File: config.mk
export PLATFORM = asap7
export DESIGN_NAME = fmul_round_pack
export DESIGN_NICKNAME = d
export VERILOG_FILES = /design/src/rtl/fmul_round_pack_pkg.sv /design/src/rtl/fmul_rne_round.sv /design/src/rtl/fmul_round_pack.sv
export SDC_FILE = /design/constraint.sdc
export NUM_CORES = 1
export LEC_CHECK = 0
export ABC_AREA = 1
export BUFFER_PORTS_ARGS = -buffer_cell BUFx2_ASAP7_75t_R
export CORE_MARGIN = 2
export CORE_UTILIZATION = 35
export CORNER = TC
export DETAILED_ROUTE_END_ITERATION = 8
export HOLD_SLACK_MARGIN = 5.0
export SYNTH_ARGS = -nofsm -noshare
export SYNTH_HDL_FRONTEND = slang
export SYNTH_SLANG_ARGS = --single-unit
File: constraint.sdc
# times in ps, capacitances in fF
create_clock -name clk -period 350 [get_ports clk]
set_input_delay 70 -clock clk [delete_from_list [all_inputs] [get_ports clk]]
set_output_delay 70 -clock clk [all_outputs]
set_load 2 [all_outputs]
File: src/rtl/fmul_round_pack_pkg.sv
// fmul_round_pack_pkg: shared FMUL encodings for exception classes, status flags and constants.
package fmul_round_pack_pkg;
   typedef enum logic [1:0] {
      EXC_NORMAL = 2'b00,
      EXC_ZERO   = 2'b01,
      EXC_INF    = 2'b10,
      EXC_NAN    = 2'b11
   } exc_e;
   localparam int FLAG_INV = 3;
   localparam int FLAG_OVF = 2;
   localparam int FLAG_UNF = 1;
   localparam int FLAG_INX = 0;
   localparam logic [31:0] QNAN_DEF = 32'h7FC0_0000;
   localparam int EXP_MAX = 255;
endpackage

File: src/rtl/fmul_rne_round.sv
// fmul_rne_round: round-to-nearest-even increment with mantissa-carry renormalisation.
module fmul_rne_round #(
   parameter int EXP_W = 10
) (
   input  logic signed [EXP_W-1:0] i_exp,
   input  logic [23:0]             i_man,
   input  logic                    i_guard,
   input  logic                    i_sticky,
   output logic signed [EXP_W-1:0] o_exp,
   output logic [22:0]             o_frac,
   output logic                    o_inexact
);
   logic        w_inc;
   logic [24:0] w_sum;
   assign w_inc     = i_guard & (i_man[0] | i_sticky);
   assign w_sum     = {1'b0, i_man} + {24'b0, w_inc};
   // A carry out means the significand became 10.000..., so shift right and bump the exponent
   assign o_exp     = w_sum[24] ? i_exp + EXP_W'(1) : i_exp;
   assign o_frac    = w_sum[24] ? w_sum[23:1] : w_sum[22:0];
   assign o_inexact = i_guard | i_sticky;
endmodule

File: src/rtl/fmul_round_pack.sv
// fmul_round_pack: FMUL round, classify and pack stage behind a 2-deep valid/ready pipeline.
module fmul_round_pack
   import fmul_round_pack_pkg::*;
#(
   parameter int          EXP_W = 10,
   parameter logic [31:0] QNAN  = QNAN_DEF
) (
   input  logic                    clk,
   input  logic                    rst_n,
   input  logic                    in_valid,
   output logic                    in_ready,
   input  logic                    in_sign,
   input  logic signed [EXP_W-1:0] in_exp,
   input  logic [23:0]             in_man,
   input  logic                    in_guard,
   input  logic                    in_sticky,
   input  logic [1:0]              in_exc,
   output logic                    out_valid,
   input  logic                    out_ready,
   output logic [31:0]             out_result,
   output logic [3:0]              out_flags
);
   localparam logic signed [EXP_W-1:0] EXP_TOP  = EXP_W'(EXP_MAX);
   localparam logic signed [EXP_W-1:0] EXP_ZERO = '0;

   logic                    w_s1_adv, w_s2_adv;
   logic signed [EXP_W-1:0] w_rexp;
   logic [22:0]             w_rfrac;
   logic                    w_rinx;
   logic [31:0]             w_res;
   logic [3:0]              w_flg;

   logic                    r_s1_valid, r_s2_valid;
   logic                    r_s1_sign, r_s1_inx, r_s1_tiny;
   logic signed [EXP_W-1:0] r_s1_exp;
   logic [22:0]             r_s1_frac;
   exc_e                    r_s1_exc;
   logic [31:0]             r_result;
   logic [3:0]              r_flags;

   assign w_s2_adv   = !r_s2_valid || out_ready;
   assign w_s1_adv   = !r_s1_valid || w_s2_adv;
   assign in_ready   = w_s1_adv;
   assign out_valid  = r_s2_valid;
   assign out_result = r_result;
   assign out_flags  = r_flags;

   fmul_rne_round #(.EXP_W(EXP_W)) u_round (
      .i_exp     (in_exp),
      .i_man     (in_man),
      .i_guard   (in_guard),
      .i_sticky  (in_sticky),
      .o_exp     (w_rexp),
      .o_frac    (w_rfrac),
      .o_inexact (w_rinx)
   );

   // Tininess is judged on the pre-rounding exponent, so a carry from 0 to 1 still flushes
   always_ff @(posedge clk) begin
      if (w_s1_adv && in_valid) begin
         r_s1_sign <= in_sign;
         r_s1_exp  <= w_rexp;
         r_s1_frac <= w_rfrac;
         r_s1_exc  <= exc_e'(in_exc);
         r_s1_inx  <= w_rinx;
         r_s1_tiny <= in_exp <= EXP_ZERO;
      end
   end

   always_comb begin
      w_res = {r_s1_sign, r_s1_exp[7:0], r_s1_frac};
      w_flg = '0;
      w_flg[FLAG_INX] = r_s1_inx;
      if (r_s1_exc == EXC_NAN) begin
         w_res = QNAN;
         w_flg = '0;
         w_flg[FLAG_INV] = 1'b1;
      end else if (r_s1_exc == EXC_INF) begin
         w_res = {r_s1_sign, 8'hFF, 23'b0};
         w_flg = '0;
      end else if (r_s1_exc == EXC_ZERO) begin
         w_res = {r_s1_sign, 31'b0};
         w_flg = '0;
      end else if (r_s1_exp >= EXP_TOP) begin
         w_res = {r_s1_sign, 8'hFF, 23'b0};
         w_flg = '0;
         w_flg[FLAG_OVF] = 1'b1;
         w_flg[FLAG_INX] = 1'b1;
      end else if (r_s1_tiny) begin
         w_res = {r_s1_sign, 31'b0};
         w_flg = '0;
         w_flg[FLAG_UNF] = 1'b1;
         w_flg[FLAG_INX] = 1'b1;
      end
   end

   always_ff @(posedge clk or negedge rst_n) begin
      if (!rst_n) begin
         r_s1_valid <= 1'b0;
         r_s2_valid <= 1'b0;
         r_result   <= '0;
         r_flags    <= '0;
      end else begin
         if (w_s1_adv) r_s1_valid <= in_valid;
         if (w_s2_adv) r_s2_valid <= r_s1_valid;
         if (w_s2_adv && r_s1_valid) begin
            r_result <= w_res;
            r_flags  <= w_flg;
         end
      end
   end
endmodule

==> flow_summary_export.csv, run 1 <==
group,metric,value,unit
finish,diodes,0,
hold_path,hold_path_class,"in -> reg",
finish,stdcell_area,76.95,sq um
hold_path,whs_path_depth,2,
detailed_routing,vias,4340,
clocking,cts.clk_slew.worst_paths,23,ps
yosys,post-synth-top-count-cell,"INVx1",
placed_design,place.gp.congestion,0.5766,
floorplan,num_rows,50,
critical_path,crit_path_start_kind,"flop",
finish,num-nets-final,656,
yosys,ys_ff_latch,76,
clocking,cts_buffer_depth,2,
pwr,vdd_ir_drop_max,0.002703,V
global_route,grt_start_max_net_pins,39,
floorplan,die_w,17.71,um
critical_path,cp_max_fo,8,
critical_path,crit_type,"reg -> out",
finish,area_growth_syn_to_layout,16.93,%
yosys,yosysTopAreaCell,"DFFASRHQNx1",
timing,period_share,90.63,%
yosys,yosysWarnings,1,
job,maxCapViolCount,0,
hold_path,hold_start,"out_ready",
critical_path,slowest_stage,"DFFASRHQNx1",
critical_path,cp.required,280,ps
critical_path,worst-r2r-setup-slack,74,ps
yosys,synthArstFlopShare,50.00,%
clocking,cts_tree,"built",
yosys,syn-instance-count,498,
critical_path,crit_start,"out_valid$_DFFE_PN0P_",
timing,rsz0062_at_grt,"false",
timing,finalMaxSlewViolations,0,
yosys,synthTopCellsByCount,"INVx1, NAND2x1, NOR2x1, DFFASRHQNx1, DFFHQNx1",
finish,n_fill_cell,977,
critical_path,critPathArrivalTime,247,ps
detailed_routing,detail-route-antenna-nets,0,
yosys,synth.top_cell.area_share,21.89,%
finish,final_layout_size_suffix_gt1_share,29.29,%
clocking,post-cts-setup-buffer-count,0,
outcome,run_status,"finished, final reports clean",
clocking,cts_root_buf,"BUFx4",
global_route,grt_pass1_wl,2.115,mm
pwr,p_leak,52.59,nW
critical_path,reg2reg_from,"r_s1_exp[6]$_DFFE_PP_",
detailed_routing,first_pass_iters,3,
floorplan,die_h,17.71,um
clocking,cts_htree_levels,3,
yosys,syn_avg_cell_area,0.1322,sq um
critical_path,rr_worst_depth,5,
timing,setup_viol,0,
timing,finalClockSkew,5.357,ps
placed_design,io_buffers,80,
pwr,powerDensity,8965,mW/mm^2
clocking,cts_buffers,9,
yosys,synth_cell_types,40,
floorplan,io-pin-count,81,
global_route,globalRouteOverflowTotal,0,
clocking,cts_resized,0,
critical_path,cp_slowest_stage_delay,75,ps
detailed_routing,drt_iter0_drc,47,
detailed_routing,drc_errors,0,
global_route,grt.total_usage,5.187,%
timing,fin_setup_tns,0,ps
global_route,grt_pass1_vias,4141,
timing,final_hold_viol_count,0,
placed_design,numPlacedInstances,702,
timing,worst_pin_slew,174.0,ps
clocking,cts.sinks,76,
placed_design,place_area,74.96,sq um
yosys,synth_area,65.81,sq um
clocking,clk_latency,65,ps
timing,fmax,3152,MHz
hold_path,hold_path_end,"out_valid$_DFFE_PN0P_",
clocking,ctsHoldBuffers,0,
yosys,ys_top_cells_by_area,"DFFASRHQNx1, DFFHQNx1, NAND2x1, OAI21x1, NOR2x1",
finish,seqCellArea,25.49,sq um
finish,multi_input_area,34.58,sq um
timing,min_period,317.2,ps
yosys,seq_area_frac_synth,38.72,%
finish,final_cells,718,
critical_path,end_kind,"primary output",
critical_path,worstPathCellList,"NOR2x2 > AND2x2 > INVx1 > BUFx2",
detailed_routing,drt_wl_total,1.338,mm
placed_design,hpwl,1.096,mm
critical_path,rr_endpoint,"out_result[21]$_DFFE_PN0P_",
detailed_routing,vias_per_cell,6.045,
floorplan,dieArea,313.7,sq um
yosys,synth_flop_cell,"DFFHQNx1",
timing,relSlewSlack,45.63,%
floorplan,core,183.7,sq um
floorplan,initial_core_util,35.83,%
detailed_routing,wire_per_inst,1.864,um
-- registers in the layout, indices dropped and copies added, names as in the netlist --
signal	cells
out_flags	4
r_s1_valid	1
r_s1_exp	10
r_s1_frac	23
r_s1_tiny	1
r_s1_exc	2
r_s1_inx	1
r_s1_sign	1
out_result	32
out_valid	1
-- metrics by stage --
| stage | utilization, % | power, W | hold WS (ps) | setup WS (ps) |
|---|---|---|---|---|
| 2_1_floorplan | - | 0.0004544 | 48.84 | 97.57 |
| 3_3_place_gp | 40.80 | 0.0005084 | 51.24 | 67.14 |
| 3_5_place_dp | 40.80 | 0.0005096 | 52.00 | 64.29 |
| 4_1_cts | 41.89 | 0.0006956 | 16.66 | 29.38 |
| 5_1_grt | 41.89 | 0.0007160 | 14.32 | 18.92 |
| 6_report | 41.89 | 0.0006899 | 18.67 | 32.78 |
-- worst max-delay path: cells and delay by family, from the launching register on --
kind	cells	cell delay [ps]
flops	1	75
buf+inv	2	57
simple gates	2	51
-- area by class of cell --
class,instances,share of cell area (%)
Inverter,87,5.059
Tie cell,38,2.160
Clock buffer,12,2.179
Clock inverter,4,0.4168
Sequential cell,76,33.12
Multi-Input combinational cell,315,44.94
Tap cell,100,3.789
Timing Repair Buffer,86,8.336
-- cells by family (layout without fill, tap and decap cells) --
| family | Yosys count | after routing | share of synthesized area [%] |
|---|---|---|---|
| compound gates | 115 | 115 | 20.18 |
| other cells | 1 | 38 | 0.06646 |
| simple gates | 185 | 185 | 28.67 |
| xor+xnor | 15 | 15 | 3.700 |
| flops | 76 | 76 | 38.72 |
| buf+inv | 106 | 189 | 8.662 |
-- per-layer routing --
metal | track usage [%] | up-vias | routed length, um
M1 | - | 1776 | -
M2 | 11.43 | 2300 | 540
M3 | 9.541 | 187 | 606
M4 | 1.830 | 75 | 95
M5 | 2.718 | 2 | 95
M6 | 0 | 0 | 0
M7 | 0 | - | 0
-- how the worst max path moves through the flow --
stage | end | cells after the start
after floorplan | out_result[10]$_DFFE_PN0P_ | 7
after global placement | r_s1_frac[10]$_DFFE_PP_ | 8
after detailed placement | out_result[14]$_DFFE_PN0P_ | 7
after CTS | in_ready | 4
after global routing | in_ready | 4
final | in_ready | 4
-- placed cells by master (no fill, tap or decap), drive strengths merged, types with 23 or more instances in the layout --
| cell | synthesis | layout |
|---|---|---|
| AO21 | 27 | 27 |
| BUF | 19 | 98 |
| DFFASRHQN | 38 | 38 |
| DFFHQN | 38 | 38 |
| INV | 87 | 91 |
| NAND2 | 66 | 66 |
| NOR2 | 49 | 49 |
| OAI21 | 34 | 34 |
| OAI22 | 23 | 23 |
| TIEHI | 1 | 38 |
-- where the power goes --
part           switching, W  internal, W  total (W)
Clock             0.0000944    0.0000969   0.000191
Combinational      0.000122    0.0000834   0.000206
Sequential        0.0000225     0.000270   0.000293
Total              0.000239     0.000451   0.000690
(Power assumes the default switching activity.)
==> run 2, diff against run 1 <==
- clock period: 350 -> 280 ps (I/O delays scaled with it)
==> run 2 against run 1 <==
Routed wire length grew 2.2%; total power grew 22%; worst hold slack lost 6.6 ps; critical path depth is the same; final cell count grew 1.7%; sequential power grew 25%; clock power grew 11%; count of clock-buffer cells in the layout grew 2; largest power group unchanged; first-iteration DRC count grew 68%; sequential cell count is the same; non-clock buffer count grew 12.
==> flow_summary_export.csv, run 2 (synthesis gave the netlist of run 1 again) <==
group,metric,value,unit
outcome,run_status,"finished, final reports clean",
finish,diodes,0,
clocking,cts_buffers,9,
floorplan,die_w,17.71,um
critical_path,cp.required,224,ps
pwr,vdd_ir_drop_max,0.002714,V
timing,finalMaxSlewViolations,0,
timing,period_share,95.73,%
global_route,grt.total_usage,5.307,%
detailed_routing,drt_wl_total,1.368,mm
critical_path,crit_type,"reg -> out",
job,maxCapViolCount,0,
detailed_routing,drt_iter0_drc,79,
critical_path,crit_path_start_kind,"flop",
clocking,cts.sinks,76,
clocking,cts_root_buf,"BUFx4",
detailed_routing,wl_m2,562,um
finish,final_layout_size_suffix_gt1_share,30.63,%
critical_path,cp_slowest_stage_delay,73,ps
timing,worst_pin_slew,174.1,ps
clocking,cts_buffer_depth,2,
detailed_routing,highest_layer,"M5",
detailed_routing,vias,4379,
global_route,globalRouteOverflowTotal,0,
placed_design,io_buffers,80,
floorplan,die_h,17.71,um
floorplan,initial_core_util,35.83,%
finish,stdcell_area,77.94,sq um
detailed_routing,detail-route-antenna-nets,0,
detailed_routing,routed-wl-m4,96,um
finish,largest_register_ff_count,32,
timing,final_hold_viol_count,0,
finish,area_growth_syn_to_layout,18.43,%
pwr,powerDensity,10800,mW/mm^2
finish,num-nets-final,668,
timing,min_period,268.0,ps
detailed_routing,vias_per_cell,5.999,
critical_path,critPathArrivalTime,212,ps
floorplan,core,183.7,sq um
floorplan,io-pin-count,81,
global_route,grt_pass1_vias,4151,
finish,layout_common_cells,"INVx1, BUFx2, NAND2x1, NOR2x1",
clocking,cts.clk_slew.worst_paths,24,ps
clocking,clk_latency,63,ps
clocking,cts_resized,0,
clocking,cts_tree,"built",
critical_path,critPathTopFamily,"flip-flops",
placed_design,place.gp.congestion,0.5662,
finish,final_core_util,42.43,%
timing,finalClockSkew,3.667,ps
timing,fmax,3731,MHz
clocking,cts_htree_levels,3,
detailed_routing,wl_m3,618,um
placed_design,hpwl,1.125,mm
critical_path,cp_max_fo,3,
floorplan,num_rows,50,
critical_path,slowest_stage,"DFFASRHQNx1",
critical_path,worstPathCellList,"NOR2x2 > AND2x2 > INVx1 > BUFx2",
global_route,grt_start_max_net_pins,39,
detailed_routing,wire_per_inst,1.874,um
critical_path,end_kind,"primary output",
detailed_routing,drc_errors,0,
global_route,grt_pass1_wl,2.171,mm
floorplan,dieArea,313.7,sq um
timing,relSlewSlack,45.59,%
hold_path,hold_path_class,"in -> reg",
timing,setup_viol,0,
critical_path,crit_buf_inv,2,
placed_design,place_area,75.92,sq um
detailed_routing,first_pass_iters,4,
pwr,p_leak,54.24,nW
[run 2: cell types whose count changed in the layout (fill, tap and decap cells not counted)]
cell	previous run	this run
INVx3	4	2
BUFx3	5	12
BUFx6f	1	5
BUFx4f	1	3
BUFx24	1	0
BUFx2	80	82
[run 2: what timing repair did]
| item | in CTS | in global routing |
|---|---|---|
| hold endpoints to repair | 1 | 0 |
| pin swaps | 0 | 1 |
| gates cloned | 0 | 0 |
| setup buffers | 1 | 1 |
| endpoints found under the setup margin | 1 | 1 |
| hold buffers | 1 | 0 |
[run 2: cell type report]
| class | count | area [sq um] |
|---|---|---|
| clock buffers | 14 | 1.545 |
| clock inverters | 2 | 0.1750 |
| fillers | 984 | 105.8 |
| inverters | 87 | 3.893 |
| multi-input cells | 315 | 34.58 |
| flip-flops and latches | 76 | 25.49 |
| well taps | 100 | 2.916 |
| tie cells | 38 | 1.662 |
| repair buffers | 98 | 7.684 |
[run 2: routing by layer]
| layer | GRT usage (%) | up-vias |
|---|---|---|
| M7 | 0 | - |
| M3 | 9.897 | 181 |
| M6 | 0 | 0 |
| M5 | 2.554 | 0 |
| M4 | 2.051 | 74 |
| M1 | - | 1801 |
| M2 | 11.58 | 2323 |
[run 2: worst paths after layout]
kind / from / end / slack (ps) / cells after the start
hold reg to reg: r_s1_frac[0]$_DFFE_PP_ / r_s1_frac[0]$_DFFE_PP_ / 51 / 1
min in group asynchronous: rst_n / out_result[29]$_DFFE_PN0P_ / 17 / 1
setup / recovery: out_valid$_DFFE_PN0P_ / in_ready / 12 / 4
hold / removal: in_sign / r_s1_sign$_DFFE_PP_ / 12 / 2
max in group asynchronous: rst_n / out_result[15]$_DFFE_PN0P_ / 221 / 1
setup reg to reg: out_valid$_DFFE_PN0P_ / out_result[13]$_DFFE_PN0P_ / 16 / 8
[run 2: worst reg2reg max path, stage delays in order, from the launching register on]
cell and delay [ps]:
DFFASRHQNx1 73, NOR2x2 20, BUFx6f 21, NOR2x2 11, INVx2 24, NOR2x1 31
NAND2x2 22, BUFx6f 31, OAI22x1 27
[run 2: power breakdown]
part	internal (W)	total, W	switching (W)
registers	0.000338	0.000365	0.0000277
clock network	0.0000992	0.000212	0.000113
logic	0.000109	0.000264	0.000155
total	0.000546	0.000842	0.000296
[run 2: per-stage QoR]
| stage | power [W] | cells | hold WS, ps | worst slack (ps) | setup TNS [ps] |
|---|---|---|---|---|---|
| finish | 0.0008417 | 730 | 12.02 | 11.95 | 0 |
| global route | 0.0008749 | 730 | 7.903 | -0.3835 | -0.3835 |
| CTS | 0.0008495 | 729 | 10.01 | 4.318 | 0 |
| detailed placement | 0.0006423 | 711 | 51.77 | 11.06 | 0 |
| global placement | 0.0006399 | 711 | 51.19 | 15.44 | 0 |
| floorplan | 0.0005679 | 535 | 34.84 | 27.57 | 0 |
==> run 3, diff against run 2 <==
- ABC_AREA: 1 -> not set
==> run 3 against run 2 <==
Via count is 1.8% lower; global-route usage is 0.19 points higher; final cell count down 12%; cell area fell by 6.6%; critical path depth rose by 2; critical path type is now reg -> reg; sequential share of layout area rose by 2.3 points; sequential power grew 5%; routed wire length down 2.9%; sequential cell count unchanged; synthesized area decreased by 8.0%.
==> flow_summary_export.csv, run 3 <==
group,metric,value,unit
critical_path,end_kind,"flop",
detailed_routing,routed-wl-m4,143,um
clocking,cts_tree,"built",
detailed_routing,drc_errors,0,
global_route,grt_start_max_net_pins,39,
placed_design,io_buffers,80,
timing,finalClockSkew,3.710,ps
floorplan,num_rows,48,
critical_path,cp_common_cell,"BUFx3",
floorplan,core,169.4,sq um
clocking,ctsHoldBuffers,0,
critical_path,cp_max_fo,9,
critical_path,crit_type,"reg -> reg",
critical_path,reg2reg_from,"out_valid$_DFFE_PN0P_",
timing,min_period,267.7,ps
floorplan,dieArea,294.3,sq um
yosys,synth_cell_types,36,
global_route,globalRouteOverflowTotal,0,
yosys,yosysTopAreaCell,"DFFASRHQNx1",
finish,final_core_util,42.97,%
detailed_routing,detail-route-antenna-nets,0,
timing,finalMaxSlewViolations,0,
timing,relSlewSlack,42.01,%
yosys,synthTopCellsByCount,"INVx1, DFFASRHQNx1, DFFHQNx1, OA21x2, OAI22x1",
finish,final_layout_size_suffix_gt1_share,36.13,%
placed_design,place.gp.congestion,0.5568,
timing,worst_hold_slack,12.58,ps
yosys,syn-instance-count,416,
critical_path,critPathArrivalTime,312,ps
finish,layout_commonest_cell,"BUFx2",
hold_path,hold_path_class,"in -> reg",
placed_design,numPlacedInstances,625,
pwr,vdd_ir_drop_max,0.003033,V
timing,rsz0062_at_grt,"false",
detailed_routing,wire_per_inst,2.062,um
finish,largest_register_ff_count,32,
detailed_routing,wl_m2,522,um
critical_path,crit_buf_inv,2,
timing,worst_slack,12.27,ps
detailed_routing,vias,4300,
placed_design,dp_slack,7.818,ps
critical_path,cp.required,324,ps
yosys,ys_top_cells_by_area,"DFFASRHQNx1, DFFHQNx1, OAI22x1, OA21x2, AOI211x1",
timing,worst_pin_slew,185.6,ps
timing,fmax,3735,MHz
global_route,grt.total_usage,5.493,%
finish,diodes,0,
detailed_routing,vias_per_cell,6.677,
floorplan,initial_core_util,35.77,%
yosys,post-synth-top-count-cell,"INVx1",
yosys,yosysWarnings,1,
clocking,cts_resized,0,
critical_path,crit_start,"out_valid$_DFFE_PN0P_",
clocking,cts.clk_slew.worst_paths,22,ps
critical_path,cp_slowest_stage_delay,67,ps
finish,num-nets-final,586,
clocking,cts_htree_levels,3,
detailed_routing,wl_m3,603,um
yosys,syn_avg_cell_area,0.1456,sq um
hold_path,hold_start,"in_sign",
critical_path,worstPathCellList,"BUFx3 > NOR2x1 > OR5x1 > AO21x1 > BUFx3 > OAI22x1",
outcome,run_status,"finished, final reports clean",
pwr,powerDensity,11420,mW/mm^2
finish,final_cells,644,
timing,final_hold_viol_count,0,
clocking,cts_root_buf,"BUFx4",
detailed_routing,first_pass_iters,3,
clocking,cts.sinks,76,
critical_path,critPathTopFamily,"flip-flops",
critical_path,crit_path_start_kind,"flop",
finish,area_growth_syn_to_layout,20.12,%
yosys,synthArstFlopShare,50.00,%
global_route,grt_pass1_wl,2.106,mm
clocking,cts_buffers,9,
yosys,seq_area_frac_synth,42.07,%
pwr,p_leak,51.32,nW
floorplan,io-pin-count,81,
floorplan,die_h,17.16,um
detailed_routing,drt_iter0_drc,55,
yosys,synth_area,60.58,sq um
detailed_routing,drt_wl_total,1.328,mm
clocking,clk_latency,63,ps
job,maxCapViolCount,0,
critical_path,slowest_stage,"DFFASRHQNx1",
yosys,ys_ff_latch,76,
timing,setup_viol,0,
placed_design,hpwl,1.048,mm
global_route,grt_pass1_vias,4093,
timing,period_share,95.62,%
finish,layout_common_cells,"BUFx2, INVx1, DFFASRHQNx1, TIEHIx1, DFFHQNx1",
clocking,cts_buffer_depth,2,
timing,fin_setup_tns,0,ps
yosys,synth.top_cell.area_share,23.78,%
yosys,synth_flop_cell,"DFFHQNx1",
floorplan,die_w,17.16,um
-- run 3: cell count changes after synthesis, moves of 14 or more --
cell | before | now
OAI21x1 | 34 | 3
NAND2x2 | 15 | 1
AO21x1 | 27 | 11
INVx1 | 82 | 60
AOI211x1 | 0 | 16
NAND2x1 | 51 | 20
NOR2x1 | 43 | 6
OA21x2 | 4 | 31
AND3x1 | 5 | 25
-- run 3: routing by layer --
layer  up-vias  GRT usage [%]  share of wire (%)
M7           -              0                  0
M6           0              0                  0
M5           2          1.862                4.4
M4          52          3.312                 11
M3         237          10.01                 45
M2        2314          11.80                 39
M1        1695              -                  -
-- run 3: per-stage QoR --
| stage | instance area [sq um] | total power, W |
|---|---|---|
| 2_1_floorplan | 62.20 | 0.0005504 |
| 3_3_place_gp | 70.70 | 0.0006235 |
| 3_5_place_dp | 70.70 | 0.0006253 |
| 4_1_cts | 72.77 | 0.0008398 |
| 5_1_grt | 72.77 | 0.0008646 |
| 6_report | 72.77 | 0.0008310 |
-- run 3: worst register-to-register path, stage by stage, from the launching register on --
cell	delay, ps
DFFASRHQNx1	67
BUFx3	24
NOR2x1	12
OR5x1	54
AO21x1	35
BUFx3	36
OAI22x1	21
-- run 3: where the power goes --
group | total [W] | switching (W) | internal [W] | leakage (nW)
sequential | 0.000382 | 0.0000400 | 0.000342 | 14.6
clock | 0.000217 | 0.000110 | 0.000107 | 2.22
combinational | 0.000232 | 0.000121 | 0.000111 | 34.5
-- run 3: cell type report --
type / instances / area [sq um]
Inverter: 61 / 2.683
Timing Repair Buffer: 102 / 8.165
Multi-Input combinational cell: 255 / 30.17
Clock buffer: 14 / 1.633
Sequential cell: 76 / 25.49
Tap cell: 96 / 2.799
Clock inverter: 2 / 0.1750
Fill cell: 880 / 96.59
Tie cell: 38 / 1.662
-- run 3: logic make-up (layout without fill, tap and decap cells) --
kind of cell / Yosys count / in the layout / share of synthesized area [%]
compound gates: 130 / 130 / 28.57
simple gates: 117 / 117 / 19.11
other cells: 1 / 38 / 0.07220
xor+xnor: 8 / 8 / 2.118
buf+inv: 84 / 179 / 8.063
flops: 76 / 76 / 42.07
-- run 3: what timing repair did --
item	in CTS	in global routing
setup buffers	3	0
endpoints found under the setup margin	1	0
endpoints found under the hold margin	0	0
-- run 3: worst paths after layout --
path,cells after the start,endpoint,slack [ps]
min in group asynchronous,1,out_flags[3]$_DFFE_PN0P_,23
hold / removal,2,r_s1_sign$_DFFE_PP_,13
max in group asynchronous,1,out_result[9]$_DFFE_PN0P_,219
hold reg to reg,1,out_result[10]$_DFFE_PN0P_,51
setup / recovery,6,out_result[12]$_DFFE_PN0P_,12
setup reg to reg,6,out_result[12]$_DFFE_PN0P_,12
